### src/rtl/usb_link_pkg.sv
// Shared types and widths for the USB link-state controller.
package usb_link_pkg;

   localparam int US_CNT_W   = 13;
   localparam int US_CNT_MAX = (1 << US_CNT_W) - 1;

   typedef enum logic [1:0] {
      LINE_SE0 = 2'd0,
      LINE_J   = 2'd1,
      LINE_K   = 2'd2,
      LINE_SE1 = 2'd3
   } line_state_t;

   // RESUME_DRIVE keeps its encoding even in builds without remote wakeup.
   typedef enum logic [2:0] {
      LINK_ACTIVE       = 3'd0,
      LINK_RESET        = 3'd1,
      LINK_SUSPEND      = 3'd2,
      LINK_RESUME_HOST  = 3'd3,
      LINK_RESUME_DRIVE = 3'd4
   } link_state_t;

   function automatic logic [US_CNT_W-1:0] satInc(input logic [US_CNT_W-1:0] value);
      return (value == US_CNT_W'(US_CNT_MAX)) ? value : value + 1'b1;
   endfunction

endpackage

### src/rtl/usb_link_ctrl_if.sv
// PHY/SIE-facing signal bundle of the link-state controller.
interface usb_link_ctrl_if;
   import usb_link_pkg::*;

   logic        usb_full_speed;
   line_state_t line_state;
   logic        remote_wakeup_i;
   link_state_t state_o;
   logic        bus_reset_o;
   logic        suspend_o;
   logic        resume_o;
   logic        drive_k_o;

   modport master (
      output usb_full_speed, line_state, remote_wakeup_i,
      input  state_o, bus_reset_o, suspend_o, resume_o, drive_k_o
   );

   modport slave (
      input  usb_full_speed, line_state, remote_wakeup_i,
      output state_o, bus_reset_o, suspend_o, resume_o, drive_k_o
   );

endinterface

### src/rtl/usb_us_tick.sv
// One-clock microsecond tick from the PHY clock; a speed change restarts the divider.
module usb_us_tick #(
   parameter int FS_DIV = 48,
   parameter int LS_DIV = 6
)(
   input  logic clk,
   input  logic reset_ni,
   input  logic usb_full_speed,
   output logic tick
);

   localparam int DIV_MAX = (FS_DIV > LS_DIV) ? FS_DIV : LS_DIV;
   localparam int DIV_W   = $clog2(DIV_MAX + 1);

   logic [DIV_W-1:0] r_div;
   logic [DIV_W-1:0] w_last;
   logic             r_speed;
   logic             w_speedChange;

   assign w_last        = usb_full_speed ? DIV_W'(FS_DIV - 1) : DIV_W'(LS_DIV - 1);
   assign w_speedChange = (usb_full_speed != r_speed);
   // The partial period in flight when the speed flips is discarded.
   assign tick          = !w_speedChange && (r_div == w_last);

   always_ff @(posedge clk or negedge reset_ni) begin
      if (!reset_ni) begin
         r_div   <= '0;
         r_speed <= 1'b0;
      end else begin
         r_speed <= usb_full_speed;
         if (w_speedChange || (r_div == w_last)) begin
            r_div <= '0;
         end else begin
            r_div <= r_div + 1'b1;
         end
      end
   end

endmodule

### src/rtl/usb_link_ctrl.sv
// USB device link-state controller: bus reset, suspend and resume sequencing from PHY line state.
// Remote-wakeup K drive is built only when USB_REMOTE_WAKEUP_EN is defined.
module usb_link_ctrl
   import usb_link_pkg::*;
#(
   parameter int FS_DIV       = 48,
   parameter int LS_DIV       = 6,
   parameter int RESET_US     = 4,
   parameter int SUSPEND_US   = 3000,
   parameter int WAKE_IDLE_US = 5000,
   parameter int DRIVE_K_US   = 2000
)(
   input logic           clk,
   input logic           reset_ni,
   usb_link_ctrl_if.slave link
);

   if ((RESET_US > US_CNT_MAX) || (SUSPEND_US > US_CNT_MAX) ||
       (WAKE_IDLE_US > US_CNT_MAX) || (DRIVE_K_US > US_CNT_MAX)) begin : g_paramCheck
      $error("usb_link_ctrl: a *_US parameter exceeds the 13-bit timer range");
   end

   localparam logic [US_CNT_W-1:0] C_RESET   = US_CNT_W'(RESET_US);
   localparam logic [US_CNT_W-1:0] C_SUSPEND = US_CNT_W'(SUSPEND_US);
   localparam logic [US_CNT_W-1:0] C_DRIVE_K = US_CNT_W'(DRIVE_K_US);

   link_state_t         r_state;
   link_state_t         w_nextState;
   logic [US_CNT_W-1:0] r_se0Cnt;
   logic [US_CNT_W-1:0] r_idleCnt;
   logic [US_CNT_W-1:0] r_tmr;
   logic                w_tick;
   logic                w_stateChange;
   logic                w_wakeReady;

   usb_us_tick #(
      .FS_DIV (FS_DIV),
      .LS_DIV (LS_DIV)
   ) u_tick (
      .clk            (clk),
      .reset_ni       (reset_ni),
      .usb_full_speed (link.usb_full_speed),
      .tick           (w_tick)
   );

   assign w_stateChange = (w_nextState != r_state);

`ifdef USB_REMOTE_WAKEUP_EN
   localparam logic [US_CNT_W-1:0] C_WAKE_IDLE = US_CNT_W'(WAKE_IDLE_US);

   logic r_wakePending;

   // An early request is remembered until the minimum suspend time has elapsed.
   always_ff @(posedge clk or negedge reset_ni) begin
      if (!reset_ni) begin
         r_wakePending <= 1'b0;
      end else if ((r_state != LINK_SUSPEND) || w_stateChange) begin
         r_wakePending <= 1'b0;
      end else if (link.remote_wakeup_i) begin
         r_wakePending <= 1'b1;
      end
   end

   assign w_wakeReady    = r_wakePending && (r_tmr >= C_WAKE_IDLE);
   assign link.drive_k_o = (r_state == LINK_RESUME_DRIVE);
`else
   logic w_unused;
   assign w_unused       = link.remote_wakeup_i;
   assign w_wakeReady    = 1'b0;
   assign link.drive_k_o = 1'b0;
`endif

   // Every state change restarts all three timers so each state measures from its own entry.
   always_ff @(posedge clk or negedge reset_ni) begin
      if (!reset_ni) begin
         r_se0Cnt  <= '0;
         r_idleCnt <= '0;
         r_tmr     <= '0;
      end else if (w_stateChange) begin
         r_se0Cnt  <= '0;
         r_idleCnt <= '0;
         r_tmr     <= '0;
      end else begin
         if (link.line_state != LINE_SE0) begin
            r_se0Cnt <= '0;
         end else if (w_tick) begin
            r_se0Cnt <= satInc(r_se0Cnt);
         end
         if (link.line_state != LINE_J) begin
            r_idleCnt <= '0;
         end else if (w_tick) begin
            r_idleCnt <= satInc(r_idleCnt);
         end
         if (w_tick && ((r_state == LINK_SUSPEND) || (r_state == LINK_RESUME_DRIVE))) begin
            r_tmr <= satInc(r_tmr);
         end
      end
   end

   always_ff @(posedge clk or negedge reset_ni) begin
      if (!reset_ni) begin
         r_state <= LINK_ACTIVE;
      end else begin
         r_state <= w_nextState;
      end
   end

   always_comb begin
      w_nextState = r_state;
      case (r_state)
         LINK_ACTIVE: begin
            if (r_se0Cnt == C_RESET) begin
               w_nextState = LINK_RESET;
            end else if (r_idleCnt == C_SUSPEND) begin
               w_nextState = LINK_SUSPEND;
            end
         end
         LINK_RESET: begin
            if (link.line_state != LINE_SE0) begin
               w_nextState = LINK_ACTIVE;
            end
         end
         // Bus reset outranks host resume, which outranks our own wakeup.
         LINK_SUSPEND: begin
            if (r_se0Cnt == C_RESET) begin
               w_nextState = LINK_RESET;
            end else if (link.line_state == LINE_K) begin
               w_nextState = LINK_RESUME_HOST;
            end else if (w_wakeReady) begin
               w_nextState = LINK_RESUME_DRIVE;
            end
         end
         LINK_RESUME_HOST: begin
            if (link.line_state != LINE_K) begin
               w_nextState = LINK_ACTIVE;
            end
         end
         LINK_RESUME_DRIVE: begin
            if (r_tmr == C_DRIVE_K) begin
               w_nextState = LINK_RESUME_HOST;
            end
         end
         default: w_nextState = LINK_ACTIVE;
      endcase
   end

   assign link.state_o     = r_state;
   assign link.bus_reset_o = (r_state == LINK_RESET);
   assign link.suspend_o   = (r_state == LINK_SUSPEND);
   assign link.resume_o    = (r_state == LINK_RESUME_HOST) && (link.line_state != LINE_K);

endmodule

### src/flat_wrapper.sv
// flat-port wrapper written by rule: the top's interface ports become plain ports
module usb_link_ctrl_flat import usb_link_pkg::*;
#(
   parameter int FS_DIV       = 48,
   parameter int LS_DIV       = 6,
   parameter int RESET_US     = 4,
   parameter int SUSPEND_US   = 3000,
   parameter int WAKE_IDLE_US = 5000,
   parameter int DRIVE_K_US   = 2000
)
  (clk, reset_ni, link_usb_full_speed, link_line_state, link_remote_wakeup_i, link_state_o, link_bus_reset_o, link_suspend_o, link_resume_o, link_drive_k_o);
  usb_link_ctrl_if link_i ();
  input logic clk;
  input logic reset_ni;
  input wire logic [$bits(link_i.usb_full_speed)-1:0] link_usb_full_speed;
  input wire logic [$bits(link_i.line_state)-1:0] link_line_state;
  input wire logic [$bits(link_i.remote_wakeup_i)-1:0] link_remote_wakeup_i;
  output wire logic [$bits(link_i.state_o)-1:0] link_state_o;
  output wire logic [$bits(link_i.bus_reset_o)-1:0] link_bus_reset_o;
  output wire logic [$bits(link_i.suspend_o)-1:0] link_suspend_o;
  output wire logic [$bits(link_i.resume_o)-1:0] link_resume_o;
  output wire logic [$bits(link_i.drive_k_o)-1:0] link_drive_k_o;
  assign link_i.usb_full_speed = link_usb_full_speed;
  assign link_i.line_state = link_line_state;
  assign link_i.remote_wakeup_i = link_remote_wakeup_i;
  assign link_state_o = link_i.state_o;
  assign link_bus_reset_o = link_i.bus_reset_o;
  assign link_suspend_o = link_i.suspend_o;
  assign link_resume_o = link_i.resume_o;
  assign link_drive_k_o = link_i.drive_k_o;
  usb_link_ctrl #(.FS_DIV(FS_DIV), .LS_DIV(LS_DIV), .RESET_US(RESET_US), .SUSPEND_US(SUSPEND_US), .WAKE_IDLE_US(WAKE_IDLE_US), .DRIVE_K_US(DRIVE_K_US)) u_core (.clk(clk), .reset_ni(reset_ni), .link(link_i));
endmodule
### config.mk
export PLATFORM = ihp-sg13g2
export DESIGN_NAME = usb_link_ctrl_flat
export DESIGN_NICKNAME = d
export VERILOG_FILES = /design/src/rtl/usb_link_pkg.sv /design/src/rtl/usb_link_ctrl_if.sv /design/src/rtl/usb_us_tick.sv /design/src/rtl/usb_link_ctrl.sv /design/src/flat_wrapper.sv
export SDC_FILE = /design/constraint.sdc
export NUM_CORES = 1
export LEC_CHECK = 0
export ABC_AREA = 1
export BUFFER_PORTS_ARGS = -buffer_cell sg13g2_buf_4
export CAP_MARGIN = 20
export CORE_MARGIN = 25
export CORE_UTILIZATION = 55
export CTS_CLUSTER_SIZE = 4
export DETAILED_ROUTE_END_ITERATION = 7
export PLACE_DENSITY_LB_ADDON = 0.25
export SYNTH_ARGS = -nofsm -noshare
export SYNTH_HDL_FRONTEND = slang
export SYNTH_SLANG_ARGS = --single-unit
### constraint.sdc
create_clock -name clk -period 1.4 [get_ports clk]
set_clock_uncertainty 0.15 [all_clocks]
set_input_delay 0.21 -clock clk [delete_from_list [all_inputs] [get_ports clk]]
set_output_delay 0.21 -clock clk [all_outputs]
set_load 0.01 [all_outputs]
; Yosys cells after proc, flatten, opt, wreduce, memory -nomap -nowiden
; Cells that the tools add are included.
; Widths: inputs -> output; s select.
[word_totals]
output_inout_bits = 7
ram_bits = 0
in_bits = 6
romBits = 0
latchBits = 0
regBits = 49
mem_count = 0
[op_classes]
add_sub_neg = 4
bitwise_logic = 0
n_shift = 0
order_cmp = 0
div = 0
n_eq_ne = 19
n_mul = 0
reduce_logical = 14
mux = 21
[op_table]
columns = operator, n
row1 = $mux 13, 11
row2 = $add 13x1->13 const B, 3
row3 = $eq 13x13->1 const B, 3
row4 = $mux 3, 7
row5 = $pmux 3 s5, 1
row6 = $eq 13x11->1 const B, 1
row7 = $eq 13x12->1 const B, 1
row8 = $eq 13x3->1 const B, 1
row9 = $mux 6, 2
row10 = $add 6x1->6 const B, 1
row11 = $eq 3x2->1 const B, 2
row12 = $eq 6x6->1, 1
row13 = $reduce_and 2->1, 3
row14 = $reduce_bool 3->1, 2
row15 = $ne 2x1->1 const B, 2
row16 = $reduce_bool 2->1, 2
row17 = $eq 3x1->1 const B, 1
row18 = $eq 3x3->1 const B, 1
row19 = $logic_and 1x1->1, 3
row20 = $logic_not 3->1, 1
row21 = $ne 3x1->1 const B, 1
row22 = $ne 3x2->1 const B, 1
row23 = $ne 3x3->1, 1
row24 = $eq 2x2->1 const B, 1
row25 = 4 further kinds, 5

; Depth between registers and ports, before layout
; Gate-level depths: netlist (run 1).
[logic_depth]
word_depth = 7
depth_mapped = 14
mapped_depth_nobuf = 13

; Hierarchy
; From an unflattened synthesis (run 1), not the netlist that was laid out.
[unflattened]
hier_cells = 348
area_unflattened_um2 = 4878.9
[modules_own_cells]
columns = mod, seq_area_each_um2, instances, cells_per_inst, area_each_um2
row1 = usb_link_ctrl, 2057.5, 1, 310, 4245.7
row2 = usb_us_tick, 342.9, 1, 38, 633.2

; Least setup slack after synthesis (run 1)
; OpenSTA, ideal clock, no wires.
[synth_path]
path_type = register to register
startpoint = reg u_core.r_state[1] (netlist: u_core.link.state_o[1])
endpoint = reg u_core.r_se0Cnt[3]
path_stages_with_launch = 12
n_path_buf = 0
path_slack_ns = -0.066
arrival_time_ns = 1.196
t_required_ns = 1.129
path_cell_list = dfrbpq_1 inv_2 nor3_1 inv_1 nand2_1 nand2_1 nand2_2 xnor2_1 nand2_2 nor2_2 nand2_1 nor2b_1
[synth_via]
elab_cells_between_ends = 18
cone_classes = eq/ne: 6 / mux: 9 / reduce/logical: 3
[synth_lines]
columns = element, line_no
row1 = start: declaration, usb_link_ctrl.sv:27  ; link_state_t r_state;
row2 = start signal: assignment, usb_link_ctrl.sv:104  ; r_state <= w_nextState;
row3 = $eq 3x2->1 (*), n/a
row4 = net link_suspend_o, flat_wrapper.sv:20  ; output wire logic [$bits(link_i.suspend_o)-1:0] link_suspend_o;
row5 = $pmux 3 s5 (*), usb_link_ctrl.sv:110  ; case (r_state)
row6 = net u_core.w_nextState[1], usb_link_ctrl.sv:28  ; link_state_t w_nextState;
row7 = $ne 3x3->1 (*), usb_link_ctrl.sv:46  ; assign w_stateChange = (w_nextState != r_state);
row8 = $ne 3x2->1 (no source line) / $reduce_bool 3->1 (equally long branches), n/a
row9 = $reduce_and 2->1 (no source line), n/a
row10 = end signal: assignment, usb_link_ctrl.sv:87  ; r_se0Cnt <= satInc(r_se0Cnt);
row11 = end: declaration, usb_link_ctrl.sv:29  ; logic [US_CNT_W-1:0] r_se0Cnt;
; The timed path passes the listed nets; every way through them passes the cells marked *.
; A chain may end at the register's enable or synchronous reset.

; Worst setup path in the final report (run 1)
[layout_path]
startpoint = reg u_core.r_tmr[1]
endpoint = reg u_core.r_idleCnt[0]
[layout_via]
elab_chain_len = 6
elab_cells_between_ends = 8
cone_classes = eq/ne: 3 / mux: 3 / reduce/logical: 2
[layout_rtl]
columns = element, line_no
row1 = start: declaration, usb_link_ctrl.sv:31  ; logic [US_CNT_W-1:0] r_tmr;
row2 = start signal: assignment, usb_link_ctrl.sv:95  ; r_tmr <= satInc(r_tmr);
row3 = $eq 13x11->1 (*), usb_link_ctrl.sv:139  ; if (r_tmr == C_DRIVE_K) begin
row4 = $mux 3 (*), usb_link_ctrl.sv:139
row5 = $pmux 3 s5 (*), usb_link_ctrl.sv:110
row6 = $ne 3x3->1 (*), usb_link_ctrl.sv:46
row7 = $ne 3x1->1 (no source line) / $reduce_bool 3->1 (equally long branches), n/a
row8 = $reduce_and 2->1 (no source line), n/a
row9 = end signal: assignment, usb_link_ctrl.sv:92  ; r_idleCnt <= satInc(r_idleCnt);
row10 = end: declaration, usb_link_ctrl.sv:30  ; logic [US_CNT_W-1:0] r_idleCnt;
; Every way passes the cells marked *; elsewhere a longest branch is shown, timed or not.

==> results of run 1 <==
[path summary, 6_finish.rpt]
kind,start,to,cells past startpoint,slack (ps)
max in group asynchronous,reset_ni,u_core.u_tick.r_div[3]$_DFF_PN0_,3,690
hold / removal,reset_ni,u_core.r_tmr[5]$_DFFE_PN0P_,1,30
setup reg to reg,u_core.r_tmr[1]$_DFFE_PN0P_,u_core.r_idleCnt[0]$_DFFE_PN0P_,15,-190
hold reg to reg,u_core.r_se0Cnt[7]$_DFFE_PN0P_,u_core.r_se0Cnt[7]$_DFFE_PN0P_,2,170
setup / recovery,u_core.r_tmr[1]$_DFFE_PN0P_,u_core.r_idleCnt[0]$_DFFE_PN0P_,15,-190
min in group clk,link_line_state[1],u_core.r_idleCnt[3]$_DFFE_PN0P_,5,150
[logic make-up after synthesis]
| group | Yosys count |
|---|---|
| AOI/OAI and AO/OA | 17 |
| xor gates and xnor gates | 10 |
| buffers and inverters | 52 |
| DFF | 49 |
| other | 1 |
| and+or+nand+nor | 221 |
[cell type report]
| type | instances | area, um^2 | area share |
|---|---|---|---|
| clock inverters | 7 | 38.1 | 0.00572 |
| inverters | 48 | 278 | 0.0417 |
| repair buffers | 158 | 1330 | 0.200 |
| tie cells | 1 | 7.26 | 0.00109 |
| clock buffers | 9 | 131 | 0.0196 |
| flip-flops and latches | 49 | 2420 | 0.364 |
| multi-input cells | 248 | 2460 | 0.369 |
[flip-flops by register name, summed over array words and instances (netlist names)]
register / flops
u_core.link.state_o: 3
u_core.u_tick.r_speed: 1
u_core.u_tick.r_div: 6
u_core.r_tmr: 13
u_core.r_idleCnt: 13
u_core.r_se0Cnt: 13
[worst register-to-register path, delay by kind of cell (launching register included)]
kind | cells | stage delay (ps)
flops | 1 | 200
buf+inv | 5 | 370
simple gates | 10 | 740
[cells in the final DEF, fill, tap and decap left out, drive strengths merged]
master and count:
nor4 2, xor2 1, buf 166, tielo 1
nor2 68, xnor2 9, nand2b 8, and3 1
a21oi 14, nand4 7, nor2b 12, dfrbpq 49
o21ai 3, nor3 35, nand2 66, dlygate4sd3 1
inv 55, and2 3, nand3 19
[metrics by stage]
| step | setup slack (ps) | cells |
|---|---|---|
| CTS | -47.9 | 515 |
| global placement | -76.3 | 464 |
| global route | -261 | 520 |
| finish | -190 | 520 |
| detailed placement | -141 | 464 |
| floorplan | 1.12 | 350 |
[routing by layer]
| layer | track usage | vias to the layer above | routed length (um) |
|---|---|---|---|
| Metal2 | 0.186 | 1340 | 5980 |
| Metal5 | 0 | - | 0 |
| Metal3 | 0.0959 | 122 | 4040 |
| Metal4 | 0.00129 | 0 | 727 |
| Metal1 | - | 1489 | - |
[power breakdown]
group	switching (mW)	internal, mW
Clock	0.330	0.252
Sequential	0.0164	1.92
Combinational	0.322	0.263
Total	0.669	2.44
[what timing repair did]
item,CTS,global route
hold buffers,1,0
setup buffers,34,13
endpoints found under the setup margin,38,41
resized for setup,50,34
hold endpoints to repair,1,0
pin swaps,18,21
==> impl_metrics.env, run 1 <==
export IMPL_first_iter_violations=307
export IMPL_setup_worst_path_end_class="flop"
export IMPL_floorplan_die_area_um2=20800
export IMPL_hold_worst_slack_ps=33.4
export IMPL_cts_htree_levels=3
export IMPL_synth_area_per_cell_um2=14.0
export IMPL_slew_limit_headroom=0.873
export IMPL_slowest_delay_ps=200
export IMPL_final_core_util=0.785
export IMPL_clkTransAtPathRegs_ps=50
export IMPL_dpl_cell_area_um2=5840
export IMPL_route_detailed_drc=0
export IMPL_routabilityCongestion=0.472
export IMPL_floorplan_die_width_um=144
export IMPL_synthesized_cell_area_um2=4890
export IMPL_max_freq_mhz=629
export IMPL_die_height_um=144
export IMPL_synth_main_ff_cell="sg13g2_dfrbpq_1"
export IMPL_leakagePower_nw=162
export IMPL_arrival_ps=1570
export IMPL_root_buffer="sg13g2_buf_4"
export IMPL_setup_worst_path_start_class="flop"
export IMPL_share_of_the_synthesized_netlist_area_taken_by_xor_and_xnor_gates=0.0297
export IMPL_synth_compound_area_share=0.0315
export IMPL_syn_num_nets=356
export IMPL_globalRouteTotalUtil=0.0682
export IMPL_num_antenna_cells=0
export IMPL_start_util=0.576
export IMPL_wl_per_cell_um=20.7
export IMPL_timing_worst_setup_path_type="flop to flop"
export IMPL_tritoncts="built"
export IMPL_half_perimeter_wire_length_after_detailed_placement_um=6510
export IMPL_failed_checks="setup timing"
export IMPL_core_um2=8490
export IMPL_cts_sink_count=49
export IMPL_total_power_mw=3.11
export IMPL_slew_viol_final=0
export IMPL_worst_path_max_delay_cell="sg13g2_dfrbpq_2"
export IMPL_place_port_buffers=10
export IMPL_simple_logic_cell_fraction_of_the_synthesized_area=0.383
export IMPL_synth_commonest_cells="sg13g2_nor2_1, sg13g2_nand2_1, sg13g2_dfrbpq_1"
export IMPL_detail_route_antenna_nets=0
export IMPL_cp_buffers_inverters=5
export IMPL_post_synth_num_cell_types=24
export IMPL_ir_worst_vdd_mv=3.33
export IMPL_syn_inst=350
export IMPL_yosysTopAreaCellShare=0.491
export IMPL_synth_largest_area_cell="sg13g2_dfrbpq_1"
export IMPL_num_fill_cells=330
export IMPL_slew_at_the_pin_closest_to_its_max_slew_limit_ps=320
export IMPL_cts_buffers_inserted=9
export IMPL_layout_worst_path_cycle_share=1.14
export IMPL_finalWirelength_um=10700
export IMPL_outcome="finished, violations left"
export IMPL_worst_min_delay_path_class="input port to async pin"
export IMPL_crit_family="simple AND/OR/NAND/NOR gates"
export IMPL_yosys_cell_count_top_type="sg13g2_nor2_1"
export IMPL_postLayoutSetupSlackWorst_ps=-190
export IMPL_grt_setup_unrepaired="yes"
export IMPL_cts_buffer_depth=2
export IMPL_antenna_found_initial=0
export IMPL_final_area_um2=6660
export IMPL_synth_ff_latch_count=49
export IMPL_total_global_routing_overflow=0
export IMPL_timing_final_setup_violations=39
export IMPL_routed_via_density=5.68
export IMPL_timing_final_hold_violations=0
export IMPL_ios=13
export IMPL_largest_net_degree_at_the_start_of_global_routing=9
export IMPL_synth_area_mux_share=0
export IMPL_nWellTaps=0
export IMPL_finalNetCount=521
export IMPL_ys_top_cells_by_area="sg13g2_dfrbpq_1, sg13g2_nor2_1, sg13g2_nand2_1"
export IMPL_area_growth_pct=36.3
export IMPL_number_of_global_route_vias_before_repair=2828
export IMPL_via_count=2951
export IMPL_drv_fanout=0
export IMPL_synth_comb_area_leader="simple AND/OR/NAND/NOR gates"
export IMPL_timing_critical_path_mode_cell="sg13g2_nand2_2"
export IMPL_worstPathMaxFanout=8
export IMPL_min_period_ps=1590
export IMPL_crit_chain="inv_2, nand2_2, nor2_2, nand2_2, nor3_2, buf_1, nor3_2, nand2b_1, nand2_2, inv_2, nor2_2, nand2_2, buf_8, buf_1, nor2_2"
export IMPL_post_route_cells_drive_above_1_share=0.263
export IMPL_power_density_nw_per_um2=466
export IMPL_final_setup_tns_ps=-5470
export IMPL_rows=24
export IMPL_worstPathRequired_ps=1380
export IMPL_synth_seq_area_share=0.491
export IMPL_grt_first_pass_wirelength_um=16800
export IMPL_dr_pass1_iters=4
export IMPL_number_of_warnings_reported_in_the_yosys_synthesis_log=1
export IMPL_drv_cap=0
export IMPL_worstSkewPairLatency_ps=240
Power figures use the tool's default switching activity.
==> inputs of run 2 (changes only) <==
==> constraint.sdc (replaced) <==
create_clock -name clk -period 1.4 [get_ports clk]
set_clock_uncertainty 0.15 [all_clocks]
set_input_delay 0.21 -clock clk [delete_from_list [all_inputs] [get_ports clk]]
set_output_delay 0.21 -clock clk [all_outputs]
set_load 0.02 [all_outputs]
==> impl_metrics.env, run 2 (synthesis results as in run 1) <==
export IMPL_outcome="finished, violations left"
export IMPL_failed_checks="setup timing"
export IMPL_timing_final_hold_violations=0
export IMPL_grt_first_pass_wirelength_um=17000
export IMPL_mostFrequentLayoutCells="sg13g2_buf_1, sg13g2_inv_1, sg13g2_nor2_1"
export IMPL_cts_htree_levels=3
export IMPL_tritoncts="built"
export IMPL_timing_worst_setup_path_type="flop to flop"
export IMPL_timing_critical_path_mode_cell="sg13g2_nand2_2"
export IMPL_worst_min_delay_path_class="flop to flop"
export IMPL_routabilityCongestion=0.462
export IMPL_dr_pass1_iters=4
export IMPL_half_perimeter_wire_length_after_detailed_placement_um=6440
export IMPL_worst_path_max_delay_cell="sg13g2_dfrbpq_1"
export IMPL_leakagePower_nw=154
export IMPL_timing_hold_worst_endpoint="u_core.r_idleCnt[8]$_DFFE_PN0P_"
export IMPL_slew_viol_final=0
export IMPL_cts_sink_count=49
export IMPL_final_area_um2=6910
export IMPL_drv_cap=0
export IMPL_root_buffer="sg13g2_buf_4"
export IMPL_worstHoldStart="u_core.r_idleCnt[8]$_DFFE_PN0P_"
export IMPL_floorplan_die_area_um2=20800
export IMPL_ir_worst_vdd_mv=7.10
export IMPL_power_density_nw_per_um2=459
export IMPL_largest_net_degree_at_the_start_of_global_routing=9
export IMPL_setup_worst_path_start_class="flop"
export IMPL_nWellTaps=0
export IMPL_post_route_cells_drive_above_1_share=0.310
export IMPL_setup_worst_path_end_class="flop"
export IMPL_worstPathMaxFanout=8
export IMPL_slew_limit_headroom=0.872
export IMPL_die_height_um=144
export IMPL_rr_worst_depth=12
export IMPL_first_iter_violations=321
export IMPL_antenna_found_initial=0
export IMPL_biggestRegsByFlops="u_core.r_idleCnt: 13 flops, u_core.r_se0Cnt: 13 flops, u_core.r_tmr: 13 flops"
export IMPL_timing_rr_end="u_core.r_idleCnt[1]$_DFFE_PN0P_"
export IMPL_ios=13
export IMPL_grt_setup_unrepaired="yes"
export IMPL_holdPathStages=2
export IMPL_wl_per_cell_um=23.6
export IMPL_detail_route_antenna_nets=0
export IMPL_rows=24
export IMPL_min_period_ps=1590
export IMPL_max_freq_mhz=630
export IMPL_cts_buffer_depth=2
export IMPL_reg2reg_from="u_core.r_se0Cnt[2]$_DFFE_PN0P_"
export IMPL_postLayoutSetupSlackWorst_ps=-188
export IMPL_timing_final_setup_violations=39
export IMPL_layout_cells_most_common="sg13g2_buf_1"
export IMPL_core_um2=8490
export IMPL_finalWirelength_um=12400
export IMPL_layout_worst_path_cycle_share=1.13
export IMPL_finalNetCount=526
export IMPL_area_growth_pct=41.3
export IMPL_num_antenna_cells=0
export IMPL_cts_buffers_inserted=9
export IMPL_via_count=3159
export IMPL_total_power_mw=3.17
export IMPL_reg2reg_setup_slack_ps=-190
export IMPL_route_detailed_drc=0
export IMPL_slowest_delay_ps=210
export IMPL_start_util=0.576
export IMPL_place_port_buffers=10
export IMPL_worstPathRequired_ps=1360
export IMPL_number_of_global_route_vias_before_repair=2911
export IMPL_crit_chain="inv_2, nor2_1, nand2_1, nor2_2, nand2_2, nand2_2, nand2_2, xnor2_1, nor2_2, nand2_2, buf_8, nor3_2"
export IMPL_dpl_cell_area_um2=5800
export IMPL_worstSkewPairLatency_ps=230
export IMPL_routed_via_density=6.02
export IMPL_total_global_routing_overflow=0
export IMPL_drv_fanout=0
export IMPL_clkTransAtPathRegs_ps=50
export IMPL_arrival_ps=1540
export IMPL_final_setup_tns_ps=-5720
export IMPL_wl_metal2_um=6420
export IMPL_routed_wl_metal4_um=1460
export IMPL_slew_at_the_pin_closest_to_its_max_slew_limit_ps=321
export IMPL_floorplan_die_width_um=144
export IMPL_routed_length_on_metal3_um=4500
export IMPL_globalRouteTotalUtil=0.0674
-- run 2: changes by cell type in the layout (fill, tap and decap cells not counted), sizes merged --
cell	change
buf	+5
-- run 2: repair_timing --
| item | in CTS | in global routing |
|---|---|---|
| hold buffers | 1 | 0 |
| hold endpoints to repair | 1 | 0 |
| gates resized for setup | 45 | 65 |
| setup buffers | 41 | 23 |
| endpoints found under the setup margin | 39 | 40 |
| pin swaps | 23 | 33 |
-- run 2: where the power goes --
group          total [mW]  switching (mW)  internal, mW
registers            1.94          0.0217          1.92
clock network       0.587           0.334         0.253
logic               0.641           0.362         0.278
-- run 2: final cells by class --
cell class              instances  area [um^2]
clock buffers                   9          131
multi-input cells             248         2540
inverters                      48          303
repair buffers                163         1470
fillers                       301         1580
flip-flops and latches         49         2420
clock inverters                 7         38.1
tie cells                       1         7.26
-- run 2: per-layer routing --
layer	track usage	vias up	share of wire
Metal1	-	1493	-
Metal2	0.184	1448	0.52
Metal3	0.0929	212	0.36
Metal4	0.00365	6	0.12
Metal5	0	-	0.0026
-- run 2: worst max path at each step --
stage          depth (start not counted)                             start                         endpoint
2_1_floorplan                         11  u_core.link.state_o[1]$_DFF_PN0_   u_core.r_se0Cnt[3]$_DFFE_PN0P_
3_3_place_gp                          12                link_line_state[0]  u_core.r_idleCnt[9]$_DFFE_PN0P_
3_5_place_dp                          11                link_line_state[0]   u_core.r_se0Cnt[7]$_DFFE_PN0P_
4_1_cts                                9    u_core.r_se0Cnt[0]$_DFFE_PN0P_   u_core.r_se0Cnt[2]$_DFFE_PN0P_
5_1_grt                               10    u_core.r_se0Cnt[1]$_DFFE_PN0P_  u_core.r_se0Cnt[12]$_DFFE_PN0P_
6_report                              12    u_core.r_se0Cnt[2]$_DFFE_PN0P_  u_core.r_idleCnt[1]$_DFFE_PN0P_
-- run 2: critical path: cells and delay by family (launching register included) --
kind	cells	cell delay, ps
flops	1	210
buf+inv	2	170
simple gates	9	800
xor+xnor	1	120
-- run 2: metrics by stage --
| stage | setup WS (ps) | std cells | hold slack (ps) | utilization |
|---|---|---|---|---|
| floorplan | -29.0 | 350 | 92.2 | - |
| global placement | -78.7 | 453 | 143 | 0.684 |
| detailed placement | -138 | 453 | 154 | 0.684 |
| CTS | -66.3 | 511 | 128 | 0.764 |
| global route | -274 | 525 | 165 | 0.814 |
| finish | -188 | 525 | 162 | 0.814 |
==> inputs of run 3 (changes only) <==
--- a/config.mk
+++ b/config.mk
@@ -9,7 +9,7 @@
 export BUFFER_PORTS_ARGS = -buffer_cell sg13g2_buf_4
 export CAP_MARGIN = 20
 export CORE_MARGIN = 25
-export CORE_UTILIZATION = 55
+export CORE_UTILIZATION = 60
 export CTS_CLUSTER_SIZE = 4
 export DETAILED_ROUTE_END_ITERATION = 7
 export PLACE_DENSITY_LB_ADDON = 0.25
==> constraint.sdc (replaced) <==
create_clock -name clk -period 1.8 [get_ports clk]
set_clock_uncertainty 0.15 [all_clocks]
set_input_delay 0.27 -clock clk [delete_from_list [all_inputs] [get_ports clk]]
set_output_delay 0.27 -clock clk [all_outputs]
set_load 0.02 [all_outputs]
==> impl_metrics.env, run 3 (synthesis results as in run 1) <==
export IMPL_layout_worst_path_cycle_share=0.897
export IMPL_setup_worst_path_start_class="flop"
export IMPL_cts_buffer_depth=2
export IMPL_tritoncts="built"
export IMPL_route_detailed_drc=0
export IMPL_cts_htree_levels=3
export IMPL_worstPathMaxFanout=4
export IMPL_routed_via_density=5.76
export IMPL_slew_at_the_pin_closest_to_its_max_slew_limit_ps=300
export IMPL_ios=13
export IMPL_half_perimeter_wire_length_after_detailed_placement_um=5760
export IMPL_routabilityCongestion=0.453
export IMPL_mostFrequentLayoutCells="sg13g2_nor2_1, sg13g2_nand2_1, sg13g2_inv_1"
export IMPL_finalNetCount=393
export IMPL_area_growth_pct=8.83
export IMPL_ir_worst_vdd_mv=3.30
export IMPL_start_util=0.627
export IMPL_switching_power_of_the_nets_mw=0.442
export IMPL_detail_route_antenna_nets=0
export IMPL_setup_worst_path_end_class="flop"
export IMPL_arrival_ps=1550
export IMPL_switching_share=0.198
export IMPL_slowest_delay_ps=210
export IMPL_final_core_util=0.682
export IMPL_num_antenna_cells=0
export IMPL_slew_viol_final=0
export IMPL_worst_min_delay_path_class="input port to async pin"
export IMPL_globalRouteTotalUtil=0.0552
export IMPL_first_iter_violations=139
export IMPL_number_of_global_route_vias_before_repair=2241
export IMPL_grt_first_pass_wirelength_um=12700
export IMPL_floorplan_die_area_um2=19700
export IMPL_grt_setup_unrepaired="no"
export IMPL_worstSkewPairLatency_ps=230
export IMPL_worst_path_max_delay_cell="sg13g2_dfrbpq_1"
export IMPL_total_global_routing_overflow=0
export IMPL_drv_cap=0
export IMPL_worstPathRequired_ps=1730
export IMPL_antenna_found_initial=0
export IMPL_leakagePower_nw=175
export IMPL_dpl_worst_slack_ps=101
export IMPL_final_setup_tns_ps=0
export IMPL_cts_buffers_inserted=9
export IMPL_postLayoutSetupSlackWorst_ps=186
export IMPL_place_port_buffers=10
export IMPL_core_um2=7800
export IMPL_wl_per_cell_um=18.7
export IMPL_clkTransAtPathRegs_ps=50
export IMPL_crit_chain="nand2_1, nor2_1, nand2_1, nor3_2, nor3_1, nand2b_1, nand2_1, inv_1, nor2_2, nand2_2, buf_1, nor3_1"
export IMPL_floorplan_die_width_um=140
export IMPL_rows=23
export IMPL_slew_limit_headroom=0.880
export IMPL_timing_worst_setup_path_type="flop to flop"
export IMPL_cts_sink_count=49
export IMPL_die_height_um=140
export IMPL_timing_final_setup_violations=0
export IMPL_power_share_clock=0.198
export IMPL_power_internal_mw=1.79
export IMPL_timing_final_hold_violations=0
export IMPL_outcome="complete, no violations"
export IMPL_power_density_nw_per_um2=419
export IMPL_nWellTaps=0
export IMPL_post_route_cells_drive_above_1_share=0.112
export IMPL_min_period_ps=1610
export IMPL_largest_net_degree_at_the_start_of_global_routing=9
export IMPL_comb_power_share=0.126
export IMPL_p_seq_frac=0.676
export IMPL_drv_fanout=0
export IMPL_dr_pass1_iters=4
export IMPL_finalWirelength_um=7310
export IMPL_timing_critical_path_mode_cell="sg13g2_nand2_1"
export IMPL_biggestRegsByFlops="u_core.r_idleCnt: 13 flops, u_core.r_se0Cnt: 13 flops, u_core.r_tmr: 13 flops"
export IMPL_via_count=2257
export IMPL_root_buffer="sg13g2_buf_4"
export IMPL_max_freq_mhz=619
export IMPL_layout_cells_most_common="sg13g2_nor2_1"
-- run 3: cell count changes in the layout (fill, tap and decap cells not counted), sizes merged --
cell  previous run  this run
buf            171        38
-- run 3: path summary, 6_finish.rpt --
check                                            startpoint  cells past startpoint  slack, ps                               end
setup / recovery                u_core.r_tmr[7]$_DFFE_PN0P_                     12        190   u_core.r_idleCnt[9]$_DFFE_PN0P_
hold / removal                                     reset_ni                      1        100   u_core.r_idleCnt[8]$_DFFE_PN0P_
setup reg to reg                u_core.r_tmr[7]$_DFFE_PN0P_                     12        190   u_core.r_idleCnt[9]$_DFFE_PN0P_
hold reg to reg            u_core.u_tick.r_div[0]$_DFF_PN0_                      1        140  u_core.u_tick.r_div[0]$_DFF_PN0_
max in group asynchronous                          reset_ni                      3        930    u_core.r_se0Cnt[6]$_DFFE_PN0P_
min in group clk                         link_line_state[1]                      4        130   u_core.r_idleCnt[8]$_DFFE_PN0P_
-- run 3: layer usage --
metal | routed length [um] | vias to the layer above | share of wire | track usage
Metal5 | 8 | - | 0.0011 | 0
Metal2 | 4080 | 967 | 0.56 | 0.148
Metal3 | 2990 | 65 | 0.41 | 0.0807
Metal4 | 232 | 5 | 0.032 | 0
Metal1 | - | 1220 | - | -
-- run 3: worst max-delay path: cells and delay by family, from the launching register on --
| family | cells | cell delay, ps |
|---|---|---|
| flops | 1 | 210 |
| simple gates | 10 | 950 |
| buf+inv | 2 | 160 |
-- run 3: cell type report --
| cell class | count | area (um^2) |
|---|---|---|
| Tie cell | 1 | 7.26 |
| Timing Repair Buffer | 30 | 303 |
| Multi-Input combinational cell | 248 | 2180 |
| Clock inverter | 7 | 38.1 |
| Sequential cell | 49 | 2400 |
| Clock buffer | 9 | 131 |
| Inverter | 48 | 267 |
| Fill cell | 394 | 2480 |
-- run 3: through the flow --
step                      area [um^2]  hold slack, ps  std cells  power [mW]
after global routing             5320            80.3        392        2.32
after floorplan                  4890             109        350        1.69
final                            5320            96.5        392        2.23
after CTS                        5300            93.0        390        2.24
after detailed placement         5120             126        373        1.81
after global placement           5120             122        373        1.81
-- run 3: repair_timing --
action	CTS	global route
resized for setup	0	1
hold buffers	1	0
setup buffers	0	2
setup endpoints to repair	0	5
hold endpoints to repair	1	0
-- run 3: power groups by stage --
stage                     sequential, mW  clock [mW]  combinational [mW]
after floorplan                     1.53           0               0.161
after global placement              1.53           0               0.278
after detailed placement            1.53           0               0.282
after CTS                           1.51       0.454               0.283
after global routing                1.51       0.499               0.311
final                               1.51       0.442               0.280
